The PDK used here is ASAP7 with modified .lib files: the timing, capacitance and power values were changed, while the .lef, .gds and wire RC files are unchanged. All results below are for the modified .lib, and differ from what the original PDK gives.

--- src/rtl/regfile_sequencer.sv ---
// Multi-cycle control unit for the 10-bit datapath. It latches one instruction
// into IR and steps through T-states, driving the register-file, ALU and bus
// strobes. The outputs are combinational decodes of state and IR.
module regfile_sequencer #(
    parameter int unsigned IW = 10
) (
    input  logic          CLKb,
    input  logic          Reset,
    input  logic          Execute,
    input  logic [IW-1:0] INSTR,
    output logic          ENW,
    output logic [1:0]    WRA,
    output logic          ENR0,
    output logic [1:0]    RDA0,
    output logic          ENR1,
    output logic [1:0]    RDA1,
    output logic          Ain,
    output logic          Gin,
    output logic          Gout,
    output logic          Extrn,
    output logic [2:0]    FN,
    output logic          Done,
    output logic          Busy
);

    localparam int unsigned RW  = 2;
    localparam int unsigned OPW = 4;
    localparam int unsigned FW  = 3;

    typedef enum logic [1:0] {
        S_IDLE = 2'd0,
        S_T1   = 2'd1,
        S_T2   = 2'd2,
        S_T3   = 2'd3
    } state_t;

    localparam logic [OPW-1:0] OP_LOAD = 4'b0000;
    localparam logic [OPW-1:0] OP_MOV  = 4'b0001;
    localparam logic [OPW-1:0] OP_ADD  = 4'b0010;
    localparam logic [OPW-1:0] OP_SUB  = 4'b0011;
    localparam logic [OPW-1:0] OP_AND  = 4'b0100;
    localparam logic [OPW-1:0] OP_OR   = 4'b0101;
    localparam logic [OPW-1:0] OP_XOR  = 4'b0110;
    localparam logic [OPW-1:0] OP_NOT  = 4'b0111;

    state_t        state_q, state_d;
    logic [IW-1:0] ir_q, ir_d;

    logic [RW-1:0]  rx;
    logic [RW-1:0]  ry;
    logic [OPW-1:0] op;
    logic [FW-1:0]  alu_fn;
    logic           is_alu;
    logic           unused_ir;

    assign rx        = ir_q[9:8];
    assign ry        = ir_q[7:6];
    assign op        = ir_q[3:0];
    assign unused_ir = ^ir_q[5:4];

    // Opcode to ALU function; is_alu flags the three-cycle instructions
    always_comb begin
        alu_fn = '0;
        is_alu = 1'b1;
        case (op)
            OP_ADD:  alu_fn = 3'b000;
            OP_SUB:  alu_fn = 3'b001;
            OP_AND:  alu_fn = 3'b010;
            OP_OR:   alu_fn = 3'b011;
            OP_XOR:  alu_fn = 3'b100;
            OP_NOT:  alu_fn = 3'b101;
            default: is_alu = 1'b0;
        endcase
    end

    // T-state and IR registers; reset aborts any instruction in flight
    always_ff @(posedge CLKb or posedge Reset) begin
        if (Reset) begin
            state_q <= S_IDLE;
            ir_q    <= '0;
        end else begin
            state_q <= state_d;
            ir_q    <= ir_d;
        end
    end

    // Next-state and strobe decode
    always_comb begin
        state_d = state_q;
        ir_d    = ir_q;
        ENW     = 1'b0;
        WRA     = '0;
        ENR0    = 1'b0;
        RDA0    = '0;
        ENR1    = 1'b0;
        RDA1    = '0;
        Ain     = 1'b0;
        Gin     = 1'b0;
        Gout    = 1'b0;
        Extrn   = 1'b0;
        FN      = '0;
        Done    = 1'b0;
        Busy    = 1'b0;

        case (state_q)
            S_IDLE: begin
                if (Execute) begin
                    ir_d    = INSTR;
                    state_d = S_T1;
                end
            end

            S_T1: begin
                Busy = 1'b1;
                if (op == OP_LOAD) begin
                    Extrn   = 1'b1;
                    ENW     = 1'b1;
                    WRA     = rx;
                    Done    = 1'b1;
                    state_d = S_IDLE;
                end else if (op == OP_MOV) begin
                    ENR0    = 1'b1;
                    RDA0    = ry;
                    ENW     = 1'b1;
                    WRA     = rx;
                    Done    = 1'b1;
                    state_d = S_IDLE;
                end else if (is_alu) begin
                    ENR0    = 1'b1;
                    RDA0    = rx;
                    Ain     = 1'b1;
                    state_d = S_T2;
                end else begin
                    // Illegal opcode completes as a single-cycle NOP
                    Done    = 1'b1;
                    state_d = S_IDLE;
                end
            end

            S_T2: begin
                Busy    = 1'b1;
                ENR1    = 1'b1;
                RDA1    = ry;
                Gin     = 1'b1;
                FN      = alu_fn;
                state_d = S_T3;
            end

            S_T3: begin
                Busy    = 1'b1;
                Gout    = 1'b1;
                ENW     = 1'b1;
                WRA     = rx;
                FN      = alu_fn;
                Done    = 1'b1;
                state_d = S_IDLE;
            end

            default: state_d = S_IDLE;
        endcase
    end

endmodule

--- config.mk ---
export PLATFORM = asap7
export DESIGN_NAME = regfile_sequencer
export DESIGN_NICKNAME = d
export VERILOG_FILES = /design/src/rtl/regfile_sequencer.sv
export SDC_FILE = /design/constraint.sdc
export NUM_CORES = 1
export LEC_CHECK = 0
export ABC_CLOCK_PERIOD_IN_PS = 120
export BUFFER_PORTS_ARGS = -buffer_cell BUFx2_ASAP7_75t_R
export CORE_AREA = 0.8 0.8 5.8 6
export CORNER = TC
export CTS_CLUSTER_DIAMETER = 5
export DETAILED_ROUTE_END_ITERATION = 16
export DIE_AREA = 0 0 6.6 6.8
export PLACE_DENSITY = 0.74
export SLEW_MARGIN = 25
export SYNTH_ARGS = -nofsm -noshare
export SYNTH_HDL_FRONTEND = slang
export SYNTH_SLANG_ARGS = --single-unit
export TC_NLDM_LIB_FILES = /design/modified/asap7sc7p5t_AO_RVT_TT_nldm_211120.lib /design/modified/asap7sc7p5t_INVBUF_RVT_TT_nldm_220122.lib /design/modified/asap7sc7p5t_OA_RVT_TT_nldm_211120.lib /design/modified/asap7sc7p5t_SIMPLE_RVT_TT_nldm_211120.lib /design/modified/asap7sc7p5t_SEQ_RVT_TT_nldm_220123.lib
--- constraint.sdc ---
# times in ps, capacitances in fF
create_clock -name CLKb -period 120 [get_ports CLKb]
set_input_delay 12 -clock CLKb [delete_from_list [all_inputs] [get_ports CLKb]]
set_output_delay 12 -clock CLKb [all_outputs]
set_load 1 [all_outputs]
--- asap7_excerpts/config.mk ---
# Excerpt of asap7/config.mk
# The design's config.mk overrides what is set with ?=.
export DONT_USE_CELLS          = *x1p*_ASAP7* *xp*_ASAP7*
export DONT_USE_CELLS          += SDF* ICG*
export IO_PLACER_H             ?= M4
export IO_PLACER_V             ?= M5
export MIN_ROUTING_LAYER       ?= M2
export MIN_CLK_ROUTING_LAYER   ?= M4
export MAX_ROUTING_LAYER       ?= M7
--- asap7_excerpts/tech.lef ---
# Excerpt of asap7/lef/asap7_tech_1x_201209.lef
LAYER M2
  TYPE ROUTING ;
  DIRECTION HORIZONTAL ;
  WIDTH 0.018 ;
  PITCH 0.045 0.036 ;
END M2
LAYER M3
  TYPE ROUTING ;
  DIRECTION VERTICAL ;
  PITCH 0.036 ;
  WIDTH 0.018 ;
END M3
LAYER M4
  TYPE ROUTING ;
  DIRECTION HORIZONTAL ;
  PITCH 0.048 ;
  WIDTH 0.024 ;
END M4
LAYER M5
  TYPE ROUTING ;
  DIRECTION VERTICAL ;
  PITCH 0.048 ;
  WIDTH 0.024 ;
END M5
LAYER M6
  TYPE ROUTING ;
  DIRECTION HORIZONTAL ;
  PITCH 0.064 ;
  WIDTH 0.032 ;
END M6
LAYER M7
  TYPE ROUTING ;
  DIRECTION VERTICAL ;
  PITCH 0.064 ;
  WIDTH 0.032 ;
  TYPE ROUTING ;
  DIRECTION VERTICAL ;
END M7
# Excerpt of asap7/lef/asap7sc7p5t_28_R_1x_220121a.lef
SITE asap7sc7p5t
  CLASS CORE ;
  SIZE 0.054 BY 0.270 ;
END asap7sc7p5t
--- asap7_excerpts/setRC.tcl ---
# Excerpt of asap7/setRC.tcl
# Resistance in kohm and capacitance in fF, per um of wire. Final timing uses extracted values instead.
set_layer_rc -layer M2 -resistance 4.62311E-02 -capacitance 1.84542E-01
set_layer_rc -layer M3 -resistance 3.63251E-02 -capacitance 1.53955E-01
set_layer_rc -layer M4 -resistance 2.03083E-02 -capacitance 1.89434E-01
set_layer_rc -layer M5 -resistance 1.93005E-02 -capacitance 1.71593E-01
set_layer_rc -layer M6 -resistance 1.18619E-02 -capacitance 1.76146E-01
set_layer_rc -layer M7 -resistance 1.25311E-02 -capacitance 1.47030E-01
set_wire_rc -signal -resistance 3.23151E-02 -capacitance 1.73323E-01
set_wire_rc -clock -resistance 5.13971E-02 -capacitance 1.44549E-01
--- asap7_excerpts/modified/cells.lib ---
/* modified .lib: these are not the original PDK's values */
/* Excerpt of the modified library that the flow read. Cells: for some kinds of gate, the type with
   the most total area after synthesis of run 1. It also covers part of the worst setup path after
   synthesis of run 1. Some of that path's arcs have their delay table, with only the index points
   near the path's slews and loads. Further tables are examples, with their first few index points
   only. Units and nominal conditions, the same in each file, are given once. Everything else is
   left out. */
/* /design/modified/asap7sc7p5t_AO_RVT_TT_nldm_211120.lib (modified) */
library (asap7sc7p5t_AO_RVT_TT_nldm_211120) {
  delay_model : table_lookup;
  capacitive_load_unit (1,ff);
  leakage_power_unit : "1pW";
  time_unit : "1ps";
  voltage_unit : "1V";
  nom_voltage : 0.7;
  lu_table_template (delay_template_7x7_x1) {
    variable_1 : input_net_transition;
    variable_2 : total_output_net_capacitance;
  }
  cell (AO21x1_ASAP7_75t_R) {
    area : 0.08748;
    leakage_power () {
      value : 173.506;
    }
    pin (Y) {
      direction : output;
      function : "(A1 * A2) + (B)";
      max_capacitance : 46.08;
      timing () {
        related_pin : "A1";
        timing_sense : positive_unate;
        timing_type : combinational;
        cell_rise (delay_template_7x7_x1) {
          index_1 ("5, 10");
          index_2 ("0.72, 1.44, 2.88");
          values ( \
            "9.92881, 11.8776, 15.4187", \
            "10.5886, 12.5364, 16.0743" \
          );
        }
      }
    }
    pin (A1) {
      direction : input;
      capacitance : 0.606067;
    }
    pin (A2) {
      direction : input;
      capacitance : 0.621322;
    }
    pin (B) {
      direction : input;
      capacitance : 0.622103;
    }
  }
}
/* /design/modified/asap7sc7p5t_INVBUF_RVT_TT_nldm_220122.lib (modified) */
library (asap7sc7p5t_INVBUF_RVT_TT_nldm_211120) {
  lu_table_template (delay_template_7x7_x1) {
    variable_1 : input_net_transition;
    variable_2 : total_output_net_capacitance;
  }
  cell (BUFx6f_ASAP7_75t_R) {
    area : 0.1458;
    leakage_power () {
      value : 380.623;
    }
    pin (Y) {
      direction : output;
      function : "A";
      max_capacitance : 184.32;
      timing () {
        related_pin : "A";
        timing_sense : positive_unate;
        timing_type : combinational;
        cell_rise (delay_template_7x7_x1) {
          index_1 ("10, 20, 40, 80");
          index_2 ("2.88, 5.76, 11.52");
          values ( \
            "12.3149, 14.1273, 17.3212", \
            "14.7941, 16.5992, 19.7798", \
            "18.5327, 20.393, 23.6087", \
            "23.6305, 25.5781, 28.8497" \
          );
        }
        cell_fall (delay_template_7x7_x1) {
          index_1 ("20, 40");
          index_2 ("2.88, 5.76, 11.52");
          values ( \
            "15.9453, 17.6092, 20.435", \
            "20.4553, 22.2017, 25.1257" \
          );
        }
      }
    }
    pin (A) {
      direction : input;
      capacitance : 1.44344;
    }
  }
  cell (INVx1_ASAP7_75t_R) {
    area : 0.04374;
    leakage_power () {
      value : 46.0429;
    }
    pin (Y) {
      direction : output;
      function : "!A";
      max_capacitance : 46.08;
      timing () {
        related_pin : "A";
        timing_sense : negative_unate;
        timing_type : combinational;
        cell_rise (delay_template_7x7_x1) {
          index_1 ("5, 10, 20");
          index_2 ("0.72, 1.44");
          values ( \
            "7.32158, 10.4317", \
            "9.22132, 12.3129", \
            "12.2888, 16.1847" \
          );
        }
      }
    }
    pin (A) {
      direction : input;
      capacitance : 0.570334;
    }
  }
}
/* /design/modified/asap7sc7p5t_OA_RVT_TT_nldm_211120.lib (modified) */
library (asap7sc7p5t_OA_RVT_TT_nldm_211120) {
  lu_table_template (delay_template_7x7_x1) {
    variable_1 : input_net_transition;
    variable_2 : total_output_net_capacitance;
  }
  power_lut_template (power_template_7x7_x1) {
    variable_1 : input_transition_time;
    variable_2 : total_output_net_capacitance;
  }
  cell (OA21x2_ASAP7_75t_R) {
    area : 0.10206;
    leakage_power () {
      value : 126.254;
    }
    pin (Y) {
      direction : output;
      function : "(A1 * B) + (A2 * B)";
      max_capacitance : 92.16;
      timing () {
        related_pin : "A2";
        timing_sense : positive_unate;
        timing_type : combinational;
        cell_rise (delay_template_7x7_x1) {
          index_1 ("10, 20, 40");
          index_2 ("1.44, 2.88");
          values ( \
            "18.2259, 21.2751", \
            "20.8176, 23.8948", \
            "25.2801, 28.3994" \
          );
        }
      }
      internal_power () {
        related_pin : "B";
        when : "(!A1 * A2)";
        rise_power (power_template_7x7_x1) {
          index_1 ("5, 10, 20");
          index_2 ("1.44, 2.88");
          values ( \
            "0.216256, 0.226707", \
            "0.211646, 0.221781", \
            "0.206436, 0.211128" \
          );
        }
      }
    }
    pin (A1) {
      direction : input;
      capacitance : 0.54359;
    }
    pin (A2) {
      direction : input;
      capacitance : 0.573193;
    }
    pin (B) {
      direction : input;
      capacitance : 0.561201;
    }
  }
}
/* /design/modified/asap7sc7p5t_SIMPLE_RVT_TT_nldm_211120.lib (modified) */
library (asap7sc7p5t_SIMPLE_RVT_TT_nldm_211120) {
  lu_table_template (delay_template_7x7_x1) {
    variable_1 : input_net_transition;
    variable_2 : total_output_net_capacitance;
  }
  power_lut_template (power_template_7x7_x1) {
    variable_1 : input_transition_time;
    variable_2 : total_output_net_capacitance;
  }
  cell (AND4x1_ASAP7_75t_R) {
    area : 0.10206;
    leakage_power () {
      value : 132.664;
    }
    pin (Y) {
      direction : output;
      function : "(A * B * C * D)";
      max_capacitance : 46.08;
      timing () {
        related_pin : "A";
        timing_sense : positive_unate;
        timing_type : combinational;
        cell_rise (delay_template_7x7_x1) {
          index_1 ("5, 10, 20");
          index_2 ("0.72, 1.44");
          values ( \
            "15.3214, 17.7212", \
            "15.9781, 18.3984", \
            "17.4983, 19.8956" \
          );
        }
      }
    }
    pin (A) {
      direction : input;
      capacitance : 0.677867;
    }
    pin (B) {
      direction : input;
      capacitance : 0.629874;
    }
    pin (C) {
      direction : input;
      capacitance : 0.626207;
    }
    pin (D) {
      direction : input;
      capacitance : 0.647268;
    }
  }
  cell (NAND2x1_ASAP7_75t_R) {
    area : 0.08748;
    leakage_power () {
      value : 92.1479;
    }
    pin (Y) {
      direction : output;
      function : "(!A) + (!B)";
      max_capacitance : 46.08;
      internal_power () {
        related_pin : "B";
        rise_power (power_template_7x7_x1) {
          index_1 ("5, 10");
          index_2 ("0.72, 1.44");
          values ( \
            "0.244308, 0.254026", \
            "0.234696, 0.242311" \
          );
        }
      }
    }
    pin (A) {
      direction : input;
      capacitance : 1.0793;
    }
    pin (B) {
      direction : input;
      capacitance : 1.07946;
    }
  }
  cell (NAND3x2_ASAP7_75t_R) {
    area : 0.2916;
    pin (Y) {
      direction : output;
      function : "(!A) + (!B) + (!C)";
      max_capacitance : 92.16;
      timing () {
        related_pin : "B";
        timing_sense : negative_unate;
        timing_type : combinational;
        cell_rise (delay_template_7x7_x1) {
          index_1 ("10, 20");
          index_2 ("2.88, 5.76, 11.52");
          values ( \
            "11.4063, 15.3512, 23.0656", \
            "13.7924, 17.6982, 25.3951" \
          );
        }
      }
    }
    pin (A) {
      direction : input;
      capacitance : 2.88179;
    }
    pin (B) {
      direction : input;
      capacitance : 2.81696;
    }
    pin (C) {
      direction : input;
      capacitance : 2.59929;
    }
  }
  cell (NOR2x1_ASAP7_75t_R) {
    area : 0.08748;
    leakage_power () {
      value : 63.1884;
    }
    pin (Y) {
      direction : output;
      function : "(!A * !B)";
      max_capacitance : 46.08;
      timing () {
        related_pin : "A";
        timing_sense : negative_unate;
        timing_type : combinational;
        cell_rise (delay_template_7x7_x1) {
          index_1 ("5, 10");
          index_2 ("0.72, 1.44, 2.88");
          values ( \
            "5.98252, 7.79102, 11.3538", \
            "6.95173, 8.77451, 12.3558" \
          );
        }
      }
    }
    pin (A) {
      direction : input;
      capacitance : 1.07146;
    }
    pin (B) {
      direction : input;
      capacitance : 1.08838;
    }
  }
  cell (OR3x1_ASAP7_75t_R) {
    area : 0.08748;
    leakage_power () {
      value : 128.422;
    }
    pin (Y) {
      direction : output;
      function : "(A) + (B) + (C)";
      max_capacitance : 46.08;
      timing () {
        related_pin : "A";
        timing_sense : positive_unate;
        timing_type : combinational;
        cell_rise (delay_template_7x7_x1) {
          index_1 ("5, 10, 20");
          index_2 ("0.72, 1.44, 2.88");
          values ( \
            "7.58368, 9.32805, 12.643", \
            "8.53883, 10.2799, 13.6001", \
            "10.1776, 11.9229, 15.2467" \
          );
        }
      }
    }
    pin (A) {
      direction : input;
      capacitance : 0.656575;
    }
    pin (B) {
      direction : input;
      capacitance : 0.613899;
    }
    pin (C) {
      direction : input;
      capacitance : 0.614216;
    }
  }
  cell (TIEHIx1_ASAP7_75t_R) {
    area : 0.04374;
    leakage_power () {
      value : 1.02589;
    }
    pin (H) {
      direction : output;
      function : "1";
    }
  }
}
/* /design/modified/asap7sc7p5t_SEQ_RVT_TT_nldm_220123.lib (modified) */
library (asap7sc7p5t_SEQ_RVT_TT_nldm_220123) {
  lu_table_template (delay_template_7x7) {
    variable_1 : input_net_transition;
    variable_2 : total_output_net_capacitance;
  }
  power_lut_template (passive_power_template_7x1) {
    variable_1 : input_transition_time;
  }
  cell (DFFASRHQNx1_ASAP7_75t_R) {
    area : 0.37908;
    leakage_power () {
      value : 392.435;
    }
    pin (QN) {
      direction : output;
      function : "IQN";
      max_capacitance : 46.08;
      timing () {
        related_pin : "CLK";
        timing_sense : non_unate;
        timing_type : rising_edge;
        cell_fall (delay_template_7x7) {
          index_1 ("5, 10");
          index_2 ("1.44, 2.88");
          values ( \
            "44.7624, 51.7564", \
            "46.0906, 53.088" \
          );
        }
      }
    }
    pin (CLK) {
      direction : input;
      capacitance : 0.41198;
      internal_power () {
        when : "(!D * !RESETN * !SETN * !QN)";
        rise_power (passive_power_template_7x1) {
          index_1 ("5, 10");
          values ( \
            "0.291045, 0.287878" \
          );
        }
      }
    }
    pin (D) {
      direction : input;
      capacitance : 0.499894;
    }
    pin (RESETN) {
      direction : input;
      capacitance : 0.658413;
    }
    pin (SETN) {
      direction : input;
      capacitance : 0.960711;
    }
    ff (IQN,IQNN) {
      clear : "!SETN";
      clocked_on : "CLK";
      next_state : "!D";
      preset : "!RESETN";
    }
  }
}
The following results are with the modified .lib, not the original.
Word level (Yosys, flattened, before mapping) --
Index checks and enable logic that the tools add are counted.
Storage, ports and cells: bits in registers 12, bits of input ports 13, word-level logic and storage cells 54
Operators by class: eq/ne operators 11, mux-type cells 35, reductions and logical operators 6
Operator list (count):
- $mux 2 | 11
- $mux 1 | 18
- $eq 4x3->1 const B | 4
- $pmux 3 s5 | 1
- $eq 4x2->1 const B | 2
- $pmux 2 s4 | 1
- $reduce_or 6->1 | 1
- $eq 2x2->1 const B | 2
- $eq 4x1->1 const B | 1
- $logic_not 4->1 | 1
- $pmux 1 s2 | 2
- $pmux 2 s2 | 1
- $mux 3 | 1
- $reduce_or 3->1 | 1
- $eq 2x1->1 const B | 1
- $logic_not 2->1 | 1
- $ne 2x2->1 const B | 1
- $reduce_and 2->1 | 1
- $reduce_or 2->1 | 1

Logic depth before layout (Yosys ltp) --
Gate-level depths: netlist of run 1.
depth in word-level cells 7, depth in mapped cells 5, depth with buffers taken out 4

Worst setup path after synthesis of run 1 --
Ideal clock, no wire load.
path kind register -> register, from reg state_q[1], to reg ir_q[0], setup time 14.2 ps, data arrival time 117.7 ps, data required time 105.8 ps, path slack -12.0 ps, cell stages (with the launch flop) 5, path buffers 2, path through DFFASRHQNx1 BUFx6f NAND3x2 BUFx6f OA21x2
On the way: longest elaborated chain between the ends 2
Ends and longest elaborated chain:
- from (decl) | RTL line 46 | state_t state_q, state_d;
- from (signal assigned) | RTL line 82 | state_q <= state_d;
- $logic_not 2->1 | RTL line 105 | case (state_q)
- $reduce_and 2->1 (no line)
- to (signal assigned) | RTL line 83 | ir_q <= ir_d;
- to (decl) | RTL line 47 | logic [IW-1:0] ir_q, ir_d;
Every way passes these cells. A chain may end at the register's enable or synchronous reset.

Worst setup path after layout of run 1 --
from reg state_q[0], to out Extrn
On the way: longest elaborated chain between the ends 2
Ends and longest elaborated chain:
- $eq 2x1->1 | RTL line 105
- $mux 1 | RTL line 105
- to (decl) | RTL line 20 | output logic Extrn,
Every way passes these cells.

Cells and area after synthesis of run 1, for the excerpt's cell types --
Cells by type:
- DFFASRHQNx1 | count 10, area 3.791 µm²
- OA21x2 | count 10, area 1.021 µm²
- NAND2x1 | count 11, area 0.962 µm²
- NOR2x1 | count 6, area 0.525 µm²
- BUFx6f | count 3, area 0.437 µm²
- AND4x1 | count 3, area 0.306 µm²
- NAND3x2 | count 1, area 0.292 µm²
- AO21x1 | count 3, area 0.262 µm²
- INVx1 | count 6, area 0.262 µm²
- OR3x1 | count 3, area 0.262 µm²
- TIEHIx1 | count 1, area 0.044 µm²
- types not in the excerpt (9) | count 14, area 1.254 µm²
- total | count 71, area 9.419 µm²

Slew, load and delay along the worst setup path after synthesis of run 1 --
Ideal clock, no wire load.
Start of the path: path kind register -> register, clock arrival at the launching flip-flop 0.0 ps
Arcs:
- DFFASRHQNx1 | pins CLK->QN, edge in and out rise->fall, slew at the input 0.0 ps, fanout 1, output load 1.44 fF, cell delay 43.5 ps, output arrival 43.5 ps
- BUFx6f | pins A->Y, edge in and out fall->fall, slew at the input 21.4 ps, fanout 7, output load 9.49 fF, cell delay 19.8 ps, output arrival 63.2 ps
- NAND3x2 | pins B->Y, edge in and out fall->rise, slew at the input 11.7 ps, fanout 7, output load 7.91 fF, cell delay 18.6 ps, output arrival 81.8 ps
- BUFx6f | pins A->Y, edge in and out rise->rise, slew at the input 31.8 ps, fanout 10, output load 6.73 fF, cell delay 19.4 ps, output arrival 101.2 ps
- OA21x2 | pins A2->Y, edge in and out rise->rise, slew at the input 11.1 ps, fanout 1, output load 0.50 fF, cell delay 16.5 ps, output arrival 117.7 ps
End of the path: data arrival time 117.7 ps, data required time 105.8 ps, path slack -12.0 ps

The following results are with the modified .lib, not the original.
==> results of run 1 <==
==> power breakdown <==
part	internal, mW	switching (mW)
combinational	0.305	0.251
sequential	0.182	0.0465
clock	0.0362	0.0326
total	0.523	0.330
==> layout by cell type (no fill, tap or decap) <==
cell and n:
AND2x4 1, AND3x1 2, AND3x4 1, AND4x1 3
AO21x1 3, AOI21x1 2, BUFx12f 1, BUFx2 17
BUFx3 27, BUFx4f 1, BUFx5 1, BUFx6f 8
DFFASRHQNx1 10, INVx1 4, INVx2 2, INVx3 1
INVx4 1, INVx8 1, NAND2x1 8, NAND2x2 3
NAND3x2 2, NOR2x1 6, OA21x2 10, OAI21x1 1
OR3x1 3, OR4x1 1, TIEHIx1 10
==> worst max path at each step <==
stage,startpoint,end,slack [ps]
6_report,state_q[0],Extrn,-44
5_1_grt,state_q[0],Extrn,-49
4_1_cts,ir_q[3],ENW,-44
3_5_place_dp,state_q[0],Extrn,-15
3_3_place_gp,state_q[0],Extrn,-12
2_1_floorplan,state_q[1],ir_q[0],-12
==> state kept, by name, indices dropped and copies added (netlist names) <==
| signal | flops |
|---|---|
| ir_q | 8 |
| state_q | 2 |
==> kinds of logic after synthesis <==
kind of cell / count (synthesis) / share of synthesized area (%)
simple gates: 29 / 29.72
flops: 10 / 40.25
compound gates: 16 / 17.34
other cells: 1 / 0.4644
buf+inv: 15 / 12.23
==> layer usage <==
layer  global-route usage, %  vias up  part of all wire [%]
M7                         0        -                     0
M6                         0        0                     0
M5                     3.046        0                   4.2
M4                     1.825       16                   7.0
M3                     13.07       42                    55
M2                     12.06      438                    33
M1                         -      335                     -
==> layout make-up <==
class	count	area share, %
clock buffers	4	2.061
inverters	9	3.674
multi-input cells	46	31.18
flip-flops and latches	10	23.30
well taps	38	6.810
tie cells	10	2.688
repair buffers	51	30.29
==> worst max-delay path: stages, from the launching register on <==
cell	delay, ps
DFFASRHQNx1	45
BUFx3	21
INVx4	10
AND3x4	16
AND4x1	17
BUFx3	12
==> per-stage QoR <==
stage | TNS [ps] | total power [mW] | util, % | hold slack, ps
6_report | -901.0 | 0.8536 | 63.84 | 0.8057
2_1_floorplan | -98.36 | 0.5422 | - | 16.92
3_3_place_gp | -199.6 | 0.6358 | 52.35 | 33.32
4_1_cts | -847.1 | 0.7682 | 57.84 | 0.6268
3_5_place_dp | -237.9 | 0.6400 | 52.35 | 33.53
5_1_grt | -1029 | 0.8858 | 63.84 | 0.01922
==> what timing repair did <==
action | 4_1_cts | 5_1_grt
hold buffers | 0 | 4
setup endpoints to repair | 27 | 27
resized for setup | 25 | 16
gates cloned | 1 | 0
pin swaps | 8 | 7
setup buffers | 2 | 7
hold endpoints to repair | 0 | 4
==> results.sh, run 1 <==
export IMPL_status="finished, violations left"
export IMPL_violations="negative setup slack"
export IMPL_worst_setup_path_end_kind="output port"
export IMPL_drive_above_1_share_pct=59.23
export IMPL_routed_wirelength_um=215
export IMPL_clk_path_buf_depth=2
export IMPL_critical_path_required_ps=108
export IMPL_route_vias_total=831
export IMPL_htreeDepth=1
export IMPL_die_w_um=6.600
export IMPL_leakagePower_nw=15.00
export IMPL_path_class="reg2out"
export IMPL_yosys_warnings=1
export IMPL_ys_seq_area_share_pct=40.25
export IMPL_rsz0062_at_grt="yes"
export IMPL_worst_slew_pin_slew_ps=82.00
export IMPL_dieArea_um2=44.88
export IMPL_worstHoldPathCells=2
export IMPL_clk_latency_ps=29
export IMPL_min_to="ir_q[7]"
export IMPL_dieHeight_um=6.800
export IMPL_vias_per_cell=4.946
export IMPL_clk_pin_slew_ps=14
export IMPL_avgSynthCellArea_um2=0.1327
export IMPL_ys_types=20
export IMPL_pre_cts_ws_ps=-15.39
export IMPL_synth_ff_type="DFFASRHQNx1"
export IMPL_maxCapViolCount=0
export IMPL_synth_seq_cells=10
export IMPL_m2_length_um=71
export IMPL_multi_input_area_um2=5.074
export IMPL_wl_per_cell_um=1.280
export IMPL_wl_m4_um=15
export IMPL_vdd_ir_drop_max_v=0.01885
export IMPL_fillers=144
export IMPL_slew_violations=0
export IMPL_period_minus_slack_ps=163.7
export IMPL_postLayoutSetupSlackWorst_ps=-43.68
export IMPL_cts_tree="built"
export IMPL_grt_pass1_wl_um=336
export IMPL_drtIter0Drc=10
export IMPL_power_density_nw_per_um2=52460
export IMPL_grt_overflow_total=0
export IMPL_coreArea_um2=25.49
export IMPL_antenna_diode_count=0
export IMPL_synth_area_top_cells="DFFASRHQNx1 (40%), OA21x2 (11%), NAND2x1 (10%), NOR2x1 (5.6%), BUFx6f (4.6%)"
export IMPL_hpwl_um=149.5
export IMPL_cts_buffers=3
export IMPL_track_usage_pct=6.144
export IMPL_io_pins=31
export IMPL_maxSlewHeadroom_pct=74.38
export IMPL_hold_path_class="in2reg"
export IMPL_finalSetupViolCount=26
export IMPL_synthArstFlopShare_pct=100.0
export IMPL_r2r_slack_ps=-29
export IMPL_cp_start_kind="register"
export IMPL_r2r_start="state_q[0]"
export IMPL_firstDrtPassIters=2
export IMPL_synth_area_leader_cell="DFFASRHQNx1"
export IMPL_stdcell_count=168
export IMPL_synth_common_cells="NAND2x1 (11), DFFASRHQNx1 (10), OA21x2 (10)"
export IMPL_grt_max_degree=11
export IMPL_portBuffers=28
export IMPL_synth_cells=71
export IMPL_reg2reg_depth=6
export IMPL_finClkSkew_ps=1.723
export IMPL_placed_area_um2=13.34
export IMPL_wl_m3_um=118
export IMPL_synth_top_area_share_pct=40.25
export IMPL_finalHoldViolCount=0
export IMPL_remaining_drc_errors=0
export IMPL_initial_utilization_pct=36.96
export IMPL_placed_cells=150
export IMPL_ant_nets=0
export IMPL_grt_pass1_vias=797
export IMPL_r2r_end="ir_q[9]"
export IMPL_post_route_period_util_pct=136.4
export IMPL_holdCritStartpoint="INSTR[7]"
export IMPL_syn_cell_area_um2=9.419
export IMPL_seq_area_um2=3.791
export IMPL_gp_congestion=0.4668
export IMPL_nets=144
export IMPL_row_count=19
export IMPL_syn_to_final_growth_pct=72.75
export IMPL_yosysMostFrequentCell="NAND2x1"
export IMPL_clock_sinks=10
export IMPL_post_route_cell_area_um2=16.27
export IMPL_cts_root_buf="BUFx2"
export IMPL_fmax_ghz=6.110
export IMPL_worstPathArrival_ps=152
export IMPL_crit_path_max_fanout=4
Power figures use the tool's default switching activity.
==> run 2: changes to the inputs <==
- CORE_AREA: 0.8 0.8 5.8 6 -> 2.5 2.5 7.5 7.7
- DIE_AREA: 0 0 6.6 6.8 -> 0 0 10 10.2
The following results are with the modified .lib, not the original.
==> run 2 against run 1 <==
Net effect:
- the flow still finishes with violations (negative setup slack)
- clock skew grew 0.21 ps
- critical path depth unchanged
- worst hold slack better by 0.90 ps
- sequential power grew 4%
- maximum frequency is 0.66% lower
- largest cell class unchanged
- sequential share of layout area up 1.1 points
- cell count is 5.4% lower
- setup slack worse by 1.1 ps
- first-iteration DRC count decreased by 60%
- clock power fell by 27%
- die area grew 130%
- final area down 4.4%
==> results.sh, run 2 (synthesis results as in run 1) <==
export IMPL_rsz0062_at_grt="yes"
export IMPL_portBuffers=28
export IMPL_clk_pin_slew_ps=13
export IMPL_stdcell_count=159
export IMPL_layout_commonest_cell="BUFx3"
export IMPL_grtUsagem4_pct=1.900
export IMPL_ant_nets=0
export IMPL_vdd_ir_drop_max_v=0.01819
export IMPL_track_usage_pct=3.122
export IMPL_post_route_period_util_pct=137.3
export IMPL_slew_violations=0
export IMPL_drive_above_1_share_pct=58.54
export IMPL_fin_setup_tns_ps=-984.9
export IMPL_grt_overflow_total=0
export IMPL_critical_path_required_ps=108
export IMPL_nets=138
export IMPL_postLayoutSetupSlackWorst_ps=-44.77
export IMPL_m2_usage_pct=5.872
export IMPL_power_density_nw_per_um2=52560
export IMPL_drtIter0Drc=4
export IMPL_slowest_stage="DFFASRHQNx1"
export IMPL_crit_start="state_q[0]"
export IMPL_clk_latency_ps=29
export IMPL_syn_to_final_growth_pct=65.17
export IMPL_top_regs="ir_q: 8 flops, state_q: 2 flops"
export IMPL_grt_max_degree=11
export IMPL_htreeDepth=1
export IMPL_routed_wirelength_um=257
export IMPL_dieArea_um2=102.0
export IMPL_remaining_drc_errors=0
export IMPL_dieHeight_um=10.20
export IMPL_slowest_delay_ps=58
export IMPL_grt_pass1_wl_um=393
export IMPL_r2r_start="state_q[0]"
export IMPL_largest_register="ir_q"
export IMPL_finalSetupViolCount=27
export IMPL_cts_root_buf="BUFx2"
export IMPL_fmax_ghz=6.069
export IMPL_violations="negative setup slack"
export IMPL_io_pins=31
export IMPL_grt_pass1_vias=814
export IMPL_cp_num_buf_inv=4
export IMPL_cts_tree="built"
export IMPL_worstPathArrival_ps=153
export IMPL_antenna_diode_count=0
export IMPL_most_common_layout_cells="BUFx3 (27), BUFx2 (13), OA21x2 (10), DFFASRHQNx1 (10), TIEHIx1 (10)"
export IMPL_cp_start_kind="register"
export IMPL_path_class="reg2out"
export IMPL_pre_cts_ws_ps=-24.00
export IMPL_die_w_um=10
export IMPL_finClkSkew_ps=1.937
export IMPL_maxSlewHeadroom_pct=74.73
export IMPL_clock_sinks=10
export IMPL_row_count=18
export IMPL_r2r_slack_ps=-36
export IMPL_status="finished, violations left"
export IMPL_m2_length_um=91
export IMPL_vias_per_cell=4.931
export IMPL_crit_path_cell_trace="BUFx3, BUFx6f, BUFx6f, NAND2x1, BUFx3"
export IMPL_gp_congestion=0.4672
export IMPL_firstDrtPassIters=2
export IMPL_wl_m4_um=27
export IMPL_cts_buffers=3
export IMPL_coreArea_um2=23.88
export IMPL_hpwl_um=206.3
export IMPL_leakagePower_nw=14.18
export IMPL_hold_path_class="in2reg"
export IMPL_crit_path_max_fanout=3
export IMPL_route_vias_total=784
export IMPL_clk_path_buf_depth=2
export IMPL_holdCritStartpoint="INSTR[2]"
export IMPL_wl_per_cell_um=1.616
export IMPL_crit_family="buffers and inverters"
export IMPL_worst_setup_path_end_kind="output port"
export IMPL_maxCapViolCount=0
export IMPL_busiest_layer="M2"
export IMPL_initial_utilization_pct=39.44
export IMPL_wl_m3_um=116
export IMPL_m3_usage_pct=5.759
export IMPL_worst_slew_pin_slew_ps=80.87
export IMPL_finalHoldViolCount=0
export IMPL_placed_cells=149
export IMPL_period_minus_slack_ps=164.8
export IMPL_largest_reg_flops=8
-- run 2: changes by cell type in the layout (fill, tap and decap cells not counted) --
cell,delta
BUFx4f,-1
BUFx5,-1
INVx1,-1
NAND2x2,-1
INVx2,+1
BUFx12f,-1
NOR2x1,-1
AND3x4,+1
NOR2x2,+1
NAND2x1,+1
BUFx2,-4
AND3x1,-1
-- run 2: final timing paths --
path | to | cells past startpoint
setup / recovery | Busy | 5
hold / removal | ir_q[2] | 2
setup reg to reg | ir_q[7] | 6
hold reg to reg | ir_q[7] | 2
max in group asynchronous | state_q[1] | 2
min in group asynchronous | ir_q[8] | 2
-- run 2: area by class of cell --
| class | count | area, um2 |
|---|---|---|
| fill | 143 | 8.325 |
| multi-input combinational | 46 | 5.190 |
| tap | 36 | 1.050 |
| timing repair buffer | 45 | 4.257 |
| sequential | 10 | 3.791 |
| tie | 10 | 0.4374 |
| inverter | 9 | 0.6124 |
| clock buffer | 3 | 0.2187 |
-- run 2: worst register-to-register path: cells and delay by family, from the launching register on --
family / cells / stage delay (ps)
AO/OA/AOI/OAI: 1 / 17
buffers and inverters: 3 / 44
flip-flops: 1 / 56
AND/OR/NAND/NOR: 2 / 25
-- run 2: what timing repair did --
item | CTS | global route
hold buffers | 0 | 0
resized for setup | 34 | 5
gates cloned | 1 | 0
pin swaps | 11 | 10
endpoints found under the hold margin | 0 | 0
endpoints found under the setup margin | 27 | 27
setup buffers | 1 | 5
-- run 2: routing by layer --
| metal | vias up | part of all wire, % |
|---|---|---|
| M7 | - | 0 |
| M6 | 0 | 0 |
| M5 | 0 | 8.2 |
| M4 | 16 | 11 |
| M3 | 49 | 45 |
| M2 | 397 | 35 |
| M1 | 322 | - |
-- run 2: report_power, final --
part	switching (mW)	leakage, nW	internal [mW]
Clock	0.0290	0.190	0.0212
Combinational	0.237	11.5	0.292
Sequential	0.0566	2.51	0.182
-- run 2: metrics by stage --
stage / hold slack (ps) / utilization [%] / power [mW] / instance area, um2
after CTS: 1.329 / 62.27 / 0.7770 / 14.87
after global routing: 0.2803 / 65.14 / 0.8513 / 15.56
after floorplan: 16.92 / - / 0.5422 / 9.914
after detailed placement: 33.58 / 56.23 / 0.6551 / 13.43
after global placement: 33.40 / 56.23 / 0.6496 / 13.43
final: 1.705 / 65.14 / 0.8177 / 15.56
==> run 3: changes to the inputs <==
- BUFFER_PORTS_ARGS: -buffer_cell BUFx2_ASAP7_75t_R -> unset
- DONT_BUFFER_PORTS: unset -> 1
- PLACE_DENSITY: 0.74 -> 0.62
- REMOVE_ABC_BUFFERS: unset -> 1
The following results are with the modified .lib, not the original.
==> run 3 against run 2 <==
Net effect:
- the flow still finishes with violations (negative setup slack)
- die area unchanged
- routed wire length is 5.8% lower
- cell count shrank 10%
- total power decreased by 9.3%
- clock power grew 37%
- critical path depth down 2
- sequential cell count is the same
- largest cell class unchanged
- highest routed layer unchanged
==> results.sh, run 3 (synthesis results as in run 1) <==
export IMPL_die_w_um=10
export IMPL_cts_buffers=3
export IMPL_period_minus_slack_ps=155.7
export IMPL_grt_pass1_vias=755
export IMPL_cts_tree="built"
export IMPL_violations="negative setup slack"
export IMPL_maxCapViolCount=0
export IMPL_antenna_diode_count=0
export IMPL_largest_register="ir_q"
export IMPL_status="finished, violations left"
export IMPL_maxSlewHeadroom_pct=74.70
export IMPL_vias_per_cell=5.217
export IMPL_fin_setup_tns_ps=-715.7
export IMPL_remaining_drc_errors=0
export IMPL_multi_input_area_um2=5.016
export IMPL_drive_above_1_share_pct=50.47
export IMPL_top_regs="ir_q: 8 flops, state_q: 2 flops"
export IMPL_seq_area_um2=3.791
export IMPL_nets=121
export IMPL_stdcell_count=143
export IMPL_grt_pass1_wl_um=385
export IMPL_drtIter0Drc=3
export IMPL_grt_max_degree=11
export IMPL_row_count=18
export IMPL_post_route_period_util_pct=129.7
export IMPL_dieHeight_um=10.20
export IMPL_htreeDepth=1
export IMPL_clock_sinks=10
export IMPL_grt_overflow_total=0
export IMPL_layout_commonest_cell="BUFx3"
export IMPL_hold_path_class="in2reg"
export IMPL_largest_reg_flops=8
export IMPL_io_pins=31
export IMPL_power_mw=0.7413
export IMPL_gp_congestion=0.4561
export IMPL_crit_start="ir_q[2]"
export IMPL_finalHoldViolCount=0
export IMPL_routed_wirelength_um=242
export IMPL_coreArea_um2=23.88
export IMPL_worst_setup_path_end_kind="output port"
export IMPL_fmax_ghz=6.423
export IMPL_dieArea_um2=102.0
export IMPL_hpwl_um=187.8
export IMPL_worstPathArrival_ps=144
export IMPL_portBuffers=0
export IMPL_placed_cells=122
export IMPL_finClkSkew_ps=1.518
export IMPL_critical_path_required_ps=108
export IMPL_slew_violations=0
export IMPL_leakagePower_nw=10.52
export IMPL_postLayoutSetupSlackWorst_ps=-35.68
export IMPL_fillers=144
export IMPL_clk_path_buf_depth=2
export IMPL_clk_pin_slew_ps=14
export IMPL_clk_latency_ps=29
export IMPL_route_vias_total=746
export IMPL_track_usage_pct=3.061
export IMPL_holdCritStartpoint="INSTR[6]"
export IMPL_path_class="reg2out"
export IMPL_worst_slew_pin_slew_ps=80.97
export IMPL_ant_nets=0
export IMPL_vdd_ir_drop_max_v=0.01877
export IMPL_rsz0062_at_grt="yes"
export IMPL_finalSetupViolCount=27
export IMPL_firstDrtPassIters=3
export IMPL_cts_root_buf="BUFx2"
export IMPL_syn_to_final_growth_pct=44.42
export IMPL_wl_per_cell_um=1.692
export IMPL_crit_path_max_fanout=4
export IMPL_most_common_layout_cells="BUFx3 (15), BUFx2 (14), OA21x2 (10), DFFASRHQNx1 (10), TIEHIx1 (10)"
export IMPL_cp_start_kind="register"
export IMPL_r2r_start="state_q[0]"
export IMPL_power_density_nw_per_um2=54490
export IMPL_initial_utilization_pct=39.44
-- run 3: cell types whose count changed in the layout (fill, tap and decap cells not counted) --
cell and delta:
AND3x1 +1, AND3x4 -1, BUFx2 +1, BUFx3 -12, BUFx5 +1, BUFx6f -6, INVx5 +1, INVx8 -1
NOR2x1 +1, NOR2x2 -1
-- run 3: power breakdown --
| part | total [mW] | internal [mW] | switching [mW] |
|---|---|---|---|
| sequential | 0.244 | 0.182 | 0.0618 |
| combinational | 0.428 | 0.226 | 0.202 |
| clock | 0.0690 | 0.0362 | 0.0328 |
-- run 3: area by class of cell --
cell class / instances / share of cell area [%]
multi-input combinational: 46 / 36.87
sequential: 10 / 27.87
timing repair buffer: 28 / 17.68
tap: 36 / 7.717
inverter: 9 / 4.180
tie: 10 / 3.215
clock buffer: 4 / 2.465
-- run 3: timing repair --
action                                  CTS  global route
setup buffers                             5             0
resized for setup                        14             0
pin swaps                                10             1
hold buffers                             10             1
gates cloned                              1             0
endpoints found under the setup margin   27            27
endpoints found under the hold margin    19             1
-- run 3: per-layer routing --
metal / vias to the layer above / wire length [um] / GRT usage (%)
M1: 289 / - / -
M2: 398 / 97 / 6.222
M3: 43 / 101 / 5.484
M4: 16 / 28 / 2.059
M5: 0 / 15 / 1.274
M6: 0 / 0 / 0
M7: - / 0 / 0
-- run 3: worst paths after layout --
kind / depth (start not counted) / slack, ps / to
worst min-delay path: 2 / 0.9 / ir_q[6]
worst max register to register: 6 / -25 / ir_q[8]
worst min register to register: 2 / 58 / ir_q[6]
max in group asynchronous: 2 / 101 / state_q[1]
min in group asynchronous: 2 / 2 / ir_q[2]
worst max-delay path: 3 / -36 / FN[2]
-- run 3: worst max-delay path: stages (launching register included) --
cell	delay (ps)
DFFASRHQNx1	61
BUFx3	22
OR4x1	22
INVx2	9
-- run 3: metrics by stage --
step                      util [%]  setup slack [ps]  hold WS [ps]  area, um2
after floorplan                  -            -28.34         16.92      9.156
after global placement       47.13            -11.92         21.33      11.26
after CTS                    56.65            -35.45        0.4059      13.53
final                        56.96            -35.68        0.8718      13.60
after global routing         56.96            -40.74       0.05493      13.60
after detailed placement     47.13            -13.85         21.43      11.26
